## config.mk

```make
export PLATFORM = asap7
export DESIGN_NAME = multicycle_control
export DESIGN_NICKNAME = d
export VERILOG_FILES = /design/src/rtl/multicycle_control.sv
export SDC_FILE = /design/constraint.sdc
export NUM_CORES = 1
export LEC_CHECK = 0
export ABC_AREA = 1
export BUFFER_PORTS_ARGS = -buffer_cell BUFx2_ASAP7_75t_R
export CAP_MARGIN = 20
export CELL_PAD_IN_SITES_DETAIL_PLACEMENT = 1
export CELL_PAD_IN_SITES_GLOBAL_PLACEMENT = 2
export CORE_ASPECT_RATIO = 1.75
export CORE_MARGIN = 3
export CORE_UTILIZATION = 33
export CORNER = BC
export DETAILED_ROUTE_END_ITERATION = 6
export GPL_TIMING_DRIVEN = 0
export PLACE_DENSITY_LB_ADDON = 0.05
export SYNTH_ARGS = -nofsm -noshare
export SYNTH_HDL_FRONTEND = slang
export SYNTH_SLANG_ARGS = --single-unit
```

## constraint.sdc

```tcl
# times in ps, capacitances in fF
create_clock -name clk -period 455 [get_ports clk]
set_clock_uncertainty 5 [all_clocks]
set_input_delay 45.5 -clock clk [delete_from_list [all_inputs] [get_ports clk]]
set_output_delay 45.5 -clock clk [all_outputs]
set_load 2 [all_outputs]
```

## src/rtl/multicycle_control.sv

```systemverilog
// multicycle_control: Moore control FSM for a multicycle RISC-V core with memory-wait timeout and trap reporting.
// Optional: define BRANCH_EXT_EN to accept bne alongside beq.
module multicycle_control #(
  parameter int MEM_TIMEOUT = 15,
  parameter int TIMEOUT_W = 4
) (
  input  logic       clk,
  input  logic       rst_n,
  input  logic [6:0] op,
  input  logic [2:0] funct3,
  input  logic       funct7b5,
  input  logic       zero,
  input  logic       mem_ready,
  output logic       memread,
  output logic       memwrite,
  output logic       adrsrc,
  output logic       irwrite,
  output logic       pcwrite,
  output logic       regwrite,
  output logic [1:0] resultsrc,
  output logic [1:0] alusrca,
  output logic [1:0] alusrcb,
  output logic [1:0] immsrc,
  output logic [2:0] alucontrol,
  output logic       trap,
  output logic [1:0] trap_cause,
  output logic [3:0] state
);
  typedef enum logic [3:0] {
    S_RESET    = 4'd0,
    S_FETCH    = 4'd1,
    S_DECODE   = 4'd2,
    S_MEMADR   = 4'd3,
    S_MEMREAD  = 4'd4,
    S_MEMWB    = 4'd5,
    S_MEMWRITE = 4'd6,
    S_EXECR    = 4'd7,
    S_EXECI    = 4'd8,
    S_ALUWB    = 4'd9,
    S_BEQ      = 4'd10,
    S_JAL      = 4'd11,
    S_TRAP     = 4'd12
  } state_t;
  localparam logic [2:0] ALU_ADD = 3'b000;
  localparam logic [2:0] ALU_SUB = 3'b001;
  state_t cur, nxt;
  logic [TIMEOUT_W-1:0] cnt, cnt_nxt;
  logic [1:0] cause, cause_nxt;
  logic [2:0] funct_alu;
  logic waiting, timeout, br_ok, br_taken;
  always_ff @(posedge clk or negedge rst_n) begin
    if (!rst_n) begin
      cur   <= S_RESET;
      cnt   <= '0;
      cause <= 2'b00;
    end else begin
      cur   <= nxt;
      cnt   <= cnt_nxt;
      cause <= cause_nxt;
    end
  end
  assign state      = cur;
  assign trap_cause = cause;
  assign funct_alu  = funct3 == 3'b000 ? ((op[5] & funct7b5) ? ALU_SUB : ALU_ADD) :
                      funct3 == 3'b010 ? 3'b101 :
                      funct3 == 3'b110 ? 3'b011 :
                      funct3 == 3'b111 ? 3'b010 : ALU_ADD;
`ifdef BRANCH_EXT_EN
  assign br_ok    = funct3 == 3'b000 || funct3 == 3'b001;
  assign br_taken = funct3[0] ? ~zero : zero;
`else
  assign br_ok    = funct3 == 3'b000;
  assign br_taken = zero;
`endif
  assign immsrc = cur == S_RESET     ? 2'b00 :
                  op == 7'b0100011   ? 2'b01 :
                  op == 7'b1100011   ? 2'b10 :
                  op == 7'b1101111   ? 2'b11 : 2'b00;
  assign waiting = cur == S_FETCH || cur == S_MEMREAD || cur == S_MEMWRITE;
  assign timeout = waiting && !mem_ready && cnt == TIMEOUT_W'(MEM_TIMEOUT);
  // The counter restarts whenever the state moves, so each access gets a fresh budget.
  assign cnt_nxt = (waiting && !mem_ready && nxt == cur) ? cnt + 1'b1 : '0;
  always_comb begin
    nxt        = cur;
    cause_nxt  = cause;
    memread    = 1'b0;
    memwrite   = 1'b0;
    adrsrc     = 1'b0;
    irwrite    = 1'b0;
    pcwrite    = 1'b0;
    regwrite   = 1'b0;
    resultsrc  = 2'b00;
    alusrca    = 2'b00;
    alusrcb    = 2'b00;
    alucontrol = ALU_ADD;
    trap       = 1'b0;
    case (cur)
      S_RESET: nxt = S_FETCH;
      S_FETCH: begin
        memread   = 1'b1;
        alusrcb   = 2'b10;
        resultsrc = 2'b10;
        irwrite   = mem_ready;
        pcwrite   = mem_ready;
        nxt       = mem_ready ? S_DECODE : S_FETCH;
      end
      S_DECODE: begin
        alusrca = 2'b01;
        alusrcb = 2'b01;
        case (op)
          7'b0000011, 7'b0100011: nxt = S_MEMADR;
          7'b0110011:             nxt = S_EXECR;
          7'b0010011:             nxt = S_EXECI;
          7'b1101111:             nxt = S_JAL;
          7'b1100011:             nxt = br_ok ? S_BEQ : S_TRAP;
          default:                nxt = S_TRAP;
        endcase
        cause_nxt = nxt == S_TRAP ? 2'b01 : cause;
      end
      S_MEMADR: begin
        alusrca = 2'b10;
        alusrcb = 2'b01;
        nxt     = op[5] ? S_MEMWRITE : S_MEMREAD;
      end
      S_MEMREAD: begin
        memread = 1'b1;
        adrsrc  = 1'b1;
        nxt     = mem_ready ? S_MEMWB : S_MEMREAD;
      end
      S_MEMWB: begin
        resultsrc = 2'b01;
        regwrite  = 1'b1;
        nxt       = S_FETCH;
      end
      S_MEMWRITE: begin
        memwrite = 1'b1;
        adrsrc   = 1'b1;
        nxt      = mem_ready ? S_FETCH : S_MEMWRITE;
      end
      S_EXECR: begin
        alusrca    = 2'b10;
        alucontrol = funct_alu;
        nxt        = S_ALUWB;
      end
      S_EXECI: begin
        alusrca    = 2'b10;
        alusrcb    = 2'b01;
        alucontrol = funct_alu;
        nxt        = S_ALUWB;
      end
      S_ALUWB: begin
        regwrite = 1'b1;
        nxt      = S_FETCH;
      end
      S_JAL: begin
        alusrca = 2'b01;
        alusrcb = 2'b10;
        pcwrite = 1'b1;
        nxt     = S_ALUWB;
      end
      S_BEQ: begin
        alusrca    = 2'b10;
        alucontrol = ALU_SUB;
        pcwrite    = br_taken;
        nxt        = S_FETCH;
      end
      S_TRAP: trap = 1'b1;
      default: nxt = S_RESET;
    endcase
    if (timeout) begin
      nxt       = S_TRAP;
      cause_nxt = 2'b10;
    end
  end
endmodule

```

== Word level (Yosys, flattened, before mapping) ==
Index checks and enable logic that the tools add are counted.
Storage, ports and cells
  bits in registers: 10
  input port bits: 15
  output and inout port bits: 24
  logic and storage cells: 84
Cells by class
  add/subtract/negate cells: 1
  equal/unequal tests: 24
  multiplexer cells: 33
  bitwise logic cells: 1
  reduce and logical (&&, ||, !) cells: 22
Operator list (number)
  $pmux 4 s8: 1
  $eq 4x4->1 const B: 7
  $mux 2: 11
  $pmux 4 s5: 1
  $eq 4x3->1 const B: 4
  $eq 7x6->1 const B: 2
  $eq 7x7->1 const B: 2
  $reduce_or 2->1: 7
  $mux 3: 4
  $mux 4: 3
  $pmux 2 s2: 3
  $eq 4x2->1 const B: 2
  $mux 1: 8
  $reduce_or 4->1: 2
  $eq 7x2->1 const B: 1
  $eq 7x5->1 const B: 1
  $eq 3x3->1 const B: 2
  $pmux 3 s2: 1
  $reduce_or 3->1: 2
  $add 4x1->4 const B: 1
  $eq 4x1->1 const B: 1
  $eq 4x4->1: 1
  $logic_not 4->1: 1
  $reduce_bool 2->1: 2
  8 further kinds: 11

== Logic depth before layout (Yosys ltp) ==
Gate-level depths: netlist of run 1.
  word-level depth: 9
  depth in mapped cells: 8
  gate-level depth less buffers: 8

== Least setup slack after synthesis of run 1 ==
Ideal clock, no wire load.
  path type: flip-flop to output port
  start point: reg cur[3] (netlist: state[3])
  end point: out alucontrol[1]
  arrival: 154.6 ps
  required time: 404.5 ps
  slack: 249.9 ps
  cell stages (with the launch flop): 8
  path buffers: 0
  cells stage by stage: DFFASRHQNx1 -> INVx3 -> NOR2x2 -> NAND2x1 -> INVx1 -> NOR2x1 -> NOR2x1 -> AND2x2
On the way
  longest elaborated chain between the ends: 3
  elaborated cells between the ends (all ways): 5
  those cells by class: 3 x eq/ne; 1 x mux; 1 x reduce/logical
RTL lines
  from (decl): RTL line 46  | state_t cur, nxt;
  from (signal assigned): RTL line 57  | cur <= nxt;
  $eq 4x4->1 / $eq 4x3->1 (equally long branches): RTL line 97  | case (cur)
  $reduce_or 2->1 (no source line)
  $pmux 3 s2 (*): RTL line 97
  to (decl): RTL line 24  | output logic [2:0] alucontrol,
Mark *: on every way between the ends. The rest lies on a longest branch, timed or not.

== Worst setup path after layout of run 1 ==
  start point: reg cur[0] (netlist: state[0])
  end point: out alucontrol[1]
The elaborated chain is that of the path after synthesis.

==> results.ini, run 1 <==
[status]
status = complete, no violations

[sta]
period_share_pct = 57.7
rsz0062_at_grt = false
min_period_ps = 263
fmax_ghz = 3.81
final-hold-violation-count = 0
tightestPinTransition_ps = 57.4
timing.slew.headroom_pct = 82.1
finalSetupViolations = 0
fin_tns_setup_ps = 0
drv_slew = 0

[die]
fp.dieW_um = 11.2
coreArea_um2 = 44.3
fp.dieH_um = 15.1
rows = 32
start_util_pct = 35.0
dieArea_um2 = 169
num_io_pins = 39

[grt]
grt_pass1_vias = 1344
overflow = 0
grt_pass1_wl_um = 661
grt_usage_pct = 3.13
grt_max_degree = 11

[logic_synthesis]
syn-cell-area_um2 = 15.5
synth.area.top_cells = DFFASRHQNx1, NOR2x1, NAND2x1
synth_comb_area_leader = simple AND/OR/NAND/NOR gates
ys_dominant_reg_cell = DFFASRHQNx1
synth_adder_area_share_pct = 0
yosys.area_share.simple_pct = 43.8
synth_xor_area_share_pct = 2.07
yosysTopAreaCell = DFFASRHQNx1
synth-seq-area-share_pct = 24.4
synth_seq_cells = 10
postSynthAreaPerCell_um2 = 0.113
yosys-top-cells-count = INVx1, NOR2x1, NAND2x1
synth_top_area_share_pct = 24.4
async_flop_share_pct = 100
synthCells = 137
yosysWarnings = 1
yosysMostFrequentCell = INVx1
synth_compound_area_share_pct = 19.7
synth_cell_type_count = 28

[detailed_routing]
wl_m2_um = 107
wl_per_cell_um = 1.70
antenna_left = 0
wl_m4_um = 54
dr.pass1.iters = 2
topRoutingLayerUsed = M5
dr.first_iter.drc_count = 14
wl_m3_um = 232
routed-via-count = 1233
via_per_inst = 4.91
drc = 0
routed_wirelength_um = 427

[layout]
postLayoutCellArea_um2 = 20.9
n_antenna_cell = 0
final_nets = 203
regArea_um2 = 3.79
fillers = 360
drive_gt1_share_pct = 34.2
fin_cells = 251
multi_input_area_um2 = 10.2
area_delta_synth_final_pct = 34.5

[power]
peakVddDrop_mv = 3.32
p_leak_nw = 11.1
p_total_mw = 0.264
p_per_area_nw_per_um2 = 12600

[clocking]
post-cts-setup-buffer-count = 0
cts_made_buffers = 3
insertion_delay_ps = 29
clock_path_buffers = 2
path_clk_slew_ps = 14
cts_root_buf = BUFx2
htree_levels = 1
cts_tree = built
cts_sinks = 10
postCtsHoldBufs = 0
cts_resized = 0

[placement]
numPlacedInstances = 247
gp_congestion = 0.496
place_area_um2 = 20.5
port_buffers = 37
dp_hpwl_um = 395

[worst_setup_path]
critPathRequiredTime_ps = 405
start_kind = register
arrival_ps = 212
path_class = register to output port
end_kind = output port
crit_fanout = 6

[run]
maxCapViolCount = 0

[min_path]
min_path_type = primary input to async pin

## critical path, cell delays in order, from the launching register on
cell and delay (ps):
DFFASRHQNx1 64, NOR2x1 27, NAND2x1 24, INVx1 13, NOR2x1 13, NOR2x1 10
AND2x2 16, BUFx2 15
## kinds of logic (layout without fill, tap and decap cells)
logic type	after synthesis	count (layout)
XOR/XNOR	2	2
other	1	10
AND/OR/NAND/NOR	67	67
flip-flops	10	10
buffers and inverters	31	72
AO/OA/AOI/OAI	26	26
## cells in the final DEF (no fill, tap or decap), types with 2 or more instances in the layout
| cell type | Yosys | layout |
|---|---|---|
| BUFx2 | 1 | 41 |
| INVx1 | 25 | 25 |
| NOR2x1 | 19 | 19 |
| NAND2x1 | 17 | 17 |
| DFFASRHQNx1 | 10 | 10 |
| TIEHIx1 | 1 | 10 |
| AND2x2 | 9 | 9 |
| OAI21x1 | 8 | 8 |
| AOI21x1 | 8 | 8 |
| AND3x1 | 5 | 5 |
| AO21x1 | 5 | 5 |
| NOR3x1 | 5 | 5 |
| NOR2x2 | 4 | 4 |
| INVx3 | 2 | 2 |
| INVx2 | 2 | 2 |
| AND4x1 | 2 | 2 |
| AO221x1 | 2 | 2 |
| NAND3x1 | 2 | 2 |
## area by class of cell
| class | instances | area share, % |
|---|---|---|
| Timing Repair Buffer | 37 | 12.9 |
| Tap cell | 64 | 8.94 |
| Buffer | 1 | 0.349 |
| Inverter | 30 | 6.91 |
| Clock buffer | 4 | 1.89 |
| Tie cell | 10 | 2.09 |
| Sequential cell | 10 | 18.2 |
| Multi-Input combinational cell | 95 | 48.7 |
## flip-flops by register name, indices dropped and copies added, names as in the netlist
register    cells
cnt             4
state           4
trap_cause      2
## layer usage
metal / vias to the layer above / global-route usage, %
M1: 522 / -
M2: 635 / 4.18
M3: 52 / 7.25
M4: 24 / 1.94
M5: 0 / 1.78
M6: 0 / 0
M7: - / 0
## final timing paths
check	from	endpoint	slack [ps]	cells after the start
setup / recovery	state[0]	alucontrol[1]	192	7
hold reg to reg	trap_cause[1]	trap_cause[1]	34	1
setup reg to reg	state[3]	cnt[1]	248	6
hold / removal	rst_n	cnt[3]	10	1
min in group clk	op[5]	state[1]	34	3
max in group asynchronous	rst_n	state[1]	424	1
## metrics by stage
step           hold slack [ps]  setup WS [ps]  utilization [%]
2_1_floorplan             23.6            250                -
3_3_place_gp              33.4            225             46.2
3_5_place_dp              34.1            226             46.2
4_1_cts                   9.66            191             47.1
5_1_grt                   9.02            181             47.1
6_report                  9.51            192             47.1
## power by group
part           internal, mW  switching, mW  leakage [nW]  total, mW
registers            0.0378         0.0168          1.08     0.0547
logic                0.0751          0.104          9.74      0.179
clock network        0.0186         0.0117         0.283     0.0303
Note: power is estimated with default switching activity, not from simulation.
==> inputs of run 2 (changes only) <==
--- a/config.mk
+++ b/config.mk
@@ -12,7 +12,7 @@
 export CELL_PAD_IN_SITES_GLOBAL_PLACEMENT = 2
 export CORE_ASPECT_RATIO = 1.75
 export CORE_MARGIN = 3
-export CORE_UTILIZATION = 33
+export CORE_UTILIZATION = 31
 export CORNER = BC
 export DETAILED_ROUTE_END_ITERATION = 6
 export GPL_TIMING_DRIVEN = 0
==> constraint.sdc (replaced) <==
# times in ps, capacitances in fF
create_clock -name clk -period 271 [get_ports clk]
set_clock_uncertainty 5 [all_clocks]
set_input_delay 27.1 -clock clk [delete_from_list [all_inputs] [get_ports clk]]
set_output_delay 27.1 -clock clk [all_outputs]
set_load 2 [all_outputs]
==> run 2 against run 1 <==
Cell count rose by 1.2%. Routed wire length rose by 0.94%. Clock-buffer cell count did not move. Global-route usage barely moved. Die area rose by 3.4%. Largest cell class unchanged. Largest power group unchanged.
==> results.ini, run 2 (same netlist as run 1, synthesis figures left out) <==
[layout]
fin_cells = 254  ; +1.2%
final_nets = 204  ; +0.49%
final_common_cell = BUFx2
final_util_pct = 44.6  ; -2.5 points
drive_gt1_share_pct = 34.6  ; +0.35 points
fillers = 351  ; -2.5%
final_cell_mix = BUFx2, INVx1, NOR2x1
postLayoutCellArea_um2 = 21.0  ; +0.63%
area_delta_synth_final_pct = 35.3
n_antenna_cell = 0  ; unchanged

[detailed_routing]
routed-via-count = 1265  ; +2.6%
wl_m3_um = 232  ; unchanged
drc = 0  ; unchanged
via_per_inst = 4.98  ; +1.4%
wl_m4_um = 54  ; unchanged
dr.first_iter.drc_count = 10  ; -4
topRoutingLayerUsed = M5
dr.pass1.iters = 3  ; +1
wl_m2_um = 115  ; +7.5%
routed_wirelength_um = 431  ; +0.94%
antenna_left = 0  ; unchanged
wl_per_cell_um = 1.70  ; -0.26%

[sta]
holdWs_ps = 2.50  ; -7.01 ps
timing.slew.headroom_pct = 82.1  ; about the same
fmax_ghz = 4.09
fin_tns_setup_ps = 0  ; unchanged
period_share_pct = 90.2
final-hold-violation-count = 0  ; unchanged
drv_slew = 0  ; unchanged
tightestPinTransition_ps = 57.3  ; -0.111 ps
min_period_ps = 244
fin_ws_ps = 26.7  ; -166 ps
rsz0062_at_grt = false
finalSetupViolations = 0  ; unchanged

[clocking]
cts_tree = built
cts_root_buf = BUFx2
clock_path_buffers = 2  ; unchanged
insertion_delay_ps = 29  ; about the same
cts_sinks = 10  ; unchanged
post-cts-setup-buffer-count = 0  ; unchanged
path_clk_slew_ps = 15  ; about the same
cts_made_buffers = 3  ; unchanged
htree_levels = 1  ; unchanged

[worst_setup_path]
crit_fanout = 6  ; unchanged
arrival_ps = 212  ; about the same
path_class = register to output port
path_buf_inv = 2  ; unchanged
slowest_stage = DFFASRHQNx1
path_cells = NOR2x1 > NAND2x1 > INVx1 > NOR2x1 > NOR2x1 > AND2x2 > BUFx2
r2r_cells = 6  ; unchanged
critPathRequiredTime_ps = 239  ; -166 ps
slowest_delay_ps = 64  ; about the same
worst_path_most_repeated_cell = NOR2x1
end_kind = output port
crit_cells = 7  ; unchanged
start_kind = register
crit_family = simple AND/OR/NAND/NOR gates

[die]
fp.dieW_um = 11.3  ; +1.5%
start_util_pct = 32.9  ; -2.1 points
dieArea_um2 = 174  ; +3.4%
num_io_pins = 39  ; unchanged
coreArea_um2 = 47.2  ; +6.4%
rows = 33  ; +3.1%
fp.dieH_um = 15.4  ; +1.9%

[grt]
grt_pass1_wl_um = 673  ; +1.8%
grt_pass1_vias = 1366  ; +1.6%
grt_usage_pct = 3.09  ; -0.047 points
overflow = 0  ; unchanged
grt_max_degree = 11  ; unchanged

[status]
status = complete, no violations

[power]
p_total_mw = 0.443  ; +68%
p_per_area_nw_per_um2 = 21100  ; +67%
p_leak_nw = 11.1  ; +0.39%
peakVddDrop_mv = 5.77  ; +74%

[placement]
numPlacedInstances = 249  ; +0.81%
port_buffers = 37  ; unchanged
dp_hpwl_um = 397  ; +0.46%
place_area_um2 = 20.5  ; +0.28%
pre_cts_slack_ps = 59.9  ; -166 ps
gp_congestion = 0.496  ; about the same

[min_path]
min_path_type = primary input to async pin

[run]
maxCapViolCount = 0  ; unchanged

==> run 2: cell count changes in the layout (fill, tap and decap cells not counted), sizes merged <==
cell,previous run,this run
BUF,42,43
==> run 2: repair_timing <==
action,in CTS,in global routing
hold buffers,1,0
endpoints found under the setup margin,0,0
resized for setup,0,0
hold endpoints to repair,10,0
==> run 2: path summary, 6_finish.rpt <==
path	startpoint	slack, ps	end
hold / removal	rst_n	3	cnt[3]
setup / recovery	state[0]	27	alucontrol[1]
setup reg to reg	state[3]	62	cnt[0]
hold reg to reg	trap_cause[1]	34	trap_cause[1]
max in group asynchronous	rst_n	246	trap_cause[1]
min in group clk	op[5]	16	state[1]
==> run 2: layer usage <==
layer,up-vias,global-route usage (%)
M1,524,-
M2,672,4.38
M3,48,7.08
M4,21,1.94
M5,0,1.53
M6,0,0
M7,-,0
==> run 2: layout make-up <==
type / count / area (um2) / area share [%]
repair buffers: 38 / 2.77 / 13.2
well taps: 66 / 1.92 / 9.16
multi-input cells: 95 / 10.2 / 48.4
tie cells: 10 / 0.437 / 2.08
plain buffers: 1 / 0.0729 / 0.347
clock buffers: 4 / 0.394 / 1.87
flip-flops and latches: 10 / 3.79 / 18.0
inverters: 30 / 1.44 / 6.87
==> run 2: where the power goes <==
part / total [mW] / internal (mW) / switching, mW
sequential: 0.0917 / 0.0635 / 0.0282
combinational: 0.301 / 0.126 / 0.175
clock: 0.0502 / 0.0313 / 0.0189
==> inputs of run 3 (changes only) <==
--- a/config.mk
+++ b/config.mk
@@ -17,6 +17,7 @@
 export DETAILED_ROUTE_END_ITERATION = 6
 export GPL_TIMING_DRIVEN = 0
 export PLACE_DENSITY_LB_ADDON = 0.05
+export REMOVE_ABC_BUFFERS = 1
 export SYNTH_ARGS = -nofsm -noshare
 export SYNTH_HDL_FRONTEND = slang
 export SYNTH_SLANG_ARGS = --single-unit
==> run 3 against run 2 <==
Routed wire length did not move. Clock power barely moved. Combinational power is essentially flat. Hold slack better by 0.74 ps. Global-route usage barely moved. Flip-flop and latch count is the same. Via count shrank 0.63%. Critical path depth did not move. Non-clock buffer count unchanged. Critical path type unchanged.
==> results.ini, run 3 (same netlist as run 1, synthesis figures left out) <==
[clocking]
cts_tree = built
insertion_delay_ps = 29  ; about the same
cts_sinks = 10  ; unchanged
cts_root_buf = BUFx2
cts_made_buffers = 3  ; unchanged
clock_path_buffers = 2  ; unchanged
htree_levels = 1  ; unchanged
cts_resized = 0  ; unchanged
path_clk_slew_ps = 15  ; about the same

[layout]
n_antenna_cell = 0  ; unchanged
area_delta_synth_final_pct = 35.3  ; unchanged
drive_gt1_share_pct = 34.6  ; unchanged
final_util_pct = 44.6  ; unchanged
final_nets = 204  ; unchanged
final_cell_mix = BUFx2, INVx1, NOR2x1
final_common_cell = BUFx2

[detailed_routing]
wl_per_cell_um = 1.70  ; unchanged
drc = 0  ; unchanged
via_per_inst = 4.95  ; -0.63%
antenna_left = 0  ; unchanged
routed-via-count = 1257  ; -0.63%
dr.first_iter.drc_count = 3  ; -7
routed_wirelength_um = 431  ; unchanged
dr.pass1.iters = 2  ; -1

[status]
status = complete, no violations

[grt]
grt_pass1_wl_um = 673  ; unchanged
grt_pass1_vias = 1402  ; +2.6%
use_m4_pct = 2.01  ; +0.070 points
grt_usage_pct = 3.07  ; -0.016 points
overflow = 0  ; unchanged
grt_max_degree = 11  ; unchanged
m2_usage_pct = 4.31  ; -0.079 points
grt_use_m3_pct = 6.97  ; -0.10 points
busiest_layer = M3

[power]
pwr-share-comb_pct = 67.8  ; -0.2 points
p_total_mw = 0.442  ; -0.27%
sw_frac_of_total_pct = 49.9  ; -0.14 points
p_seq_share_pct = 20.8  ; about the same
peakVddDrop_mv = 4.88  ; -16%
p_leak_nw = 11.1  ; unchanged
p_per_area_nw_per_um2 = 21000  ; -0.27%
clkPwrFrac_pct = 11.4  ; about the same
p_int_mw = 0.221  ; about the same
power.switching_mw = 0.220  ; -0.55%

[sta]
period_share_pct = 90.2  ; about the same
drv_slew = 0  ; unchanged
finalSetupViolations = 0  ; unchanged
fin_tns_setup_ps = 0  ; unchanged
fin_ws_ps = 26.6  ; -0.0227 ps
timing.slew.headroom_pct = 81.8  ; -0.27 points
fmax_ghz = 4.09  ; about the same
final-hold-violation-count = 0  ; unchanged
min_period_ps = 244  ; +0.0227 ps
rsz0062_at_grt = false
tightestPinTransition_ps = 58.2  ; +0.860 ps

[die]
num_io_pins = 39  ; unchanged
rows = 33  ; unchanged
fp.dieW_um = 11.3  ; unchanged
start_util_pct = 32.9  ; unchanged
coreArea_um2 = 47.2  ; unchanged
dieArea_um2 = 174  ; unchanged
fp.dieH_um = 15.4  ; unchanged

[placement]
pre_cts_slack_ps = 60.6  ; +0.662 ps
dp_hpwl_um = 401  ; +1.0%
port_buffers = 38  ; +2.7%
gp_congestion = 0.502  ; +1.2%

[min_path]
min_path_type = primary input to async pin

[run]
maxCapViolCount = 0  ; unchanged

[worst_setup_path]
critPathRequiredTime_ps = 239  ; about the same
path_class = register to output port
arrival_ps = 212  ; about the same
crit_fanout = 6  ; unchanged
start_kind = register
end_kind = output port

-- run 3: per-layer routing --
metal  share of wire [%]  vias to the layer above  wire (um)
M7                     0                        -          0
M6                     0                        0          0
M5                   7.0                        0         30
M4                    13                       23         55
M3                    53                       47        227
M2                    27                      663        118
M1                     -                      524          -
-- run 3: what timing repair did --
item / 4_1_cts / 5_1_grt
hold buffers: 1 / 0
hold endpoints to repair: 10 / 0
setup buffers: 0 / 0
-- run 3: worst max-delay path, cell delays in order, from the launching register on --
cell,delay (ps)
DFFASRHQNx1,64
NOR2x1,27
NAND2x1,24
INVx1,13
NOR2x1,12
NOR2x1,10
AND2x2,16
BUFx2,15
-- run 3: layout make-up --
type / instances / area, um2
Clock buffer: 4 / 0.394
Fill cell: 361 / 26.1
Tie cell: 10 / 0.437
Multi-Input combinational cell: 95 / 10.2
Inverter: 30 / 1.44
Tap cell: 66 / 1.92
Sequential cell: 10 / 3.79
Timing Repair Buffer: 39 / 2.84
-- run 3: power by group through the flow --
stage          combinational [mW]  sequential [mW]  clock [mW]
2_1_floorplan               0.227           0.0902           0
6_report                    0.299           0.0920      0.0502
3_5_place_dp                0.307           0.0936           0
4_1_cts                     0.308           0.0925      0.0508
5_1_grt                     0.318           0.0937      0.0528
3_3_place_gp                0.306           0.0931           0
-- run 3: final timing paths --
check                              start  slack [ps]            end  cells past startpoint
max                             state[0]          27  alucontrol[1]                      7
min                                rst_n           3  trap_cause[1]                      2
max reg2reg                     state[1]          66         cnt[0]                      7
min reg2reg                trap_cause[1]          34  trap_cause[1]                      1
max in group asynchronous          rst_n         247         cnt[1]                      2
min in group clk                   op[5]          16       state[1]                      3
-- run 3: through the flow --
stage / instances / instance area [um2] / hold slack [ps]
2_1_floorplan: 145 / 15.8 / 5.20
3_3_place_gp: 249 / 20.5 / 27.1
3_5_place_dp: 249 / 20.5 / 26.9
4_1_cts: 254 / 21.0 / 3.10
5_1_grt: 254 / 21.0 / 3.71
6_report: 254 / 21.0 / 3.24
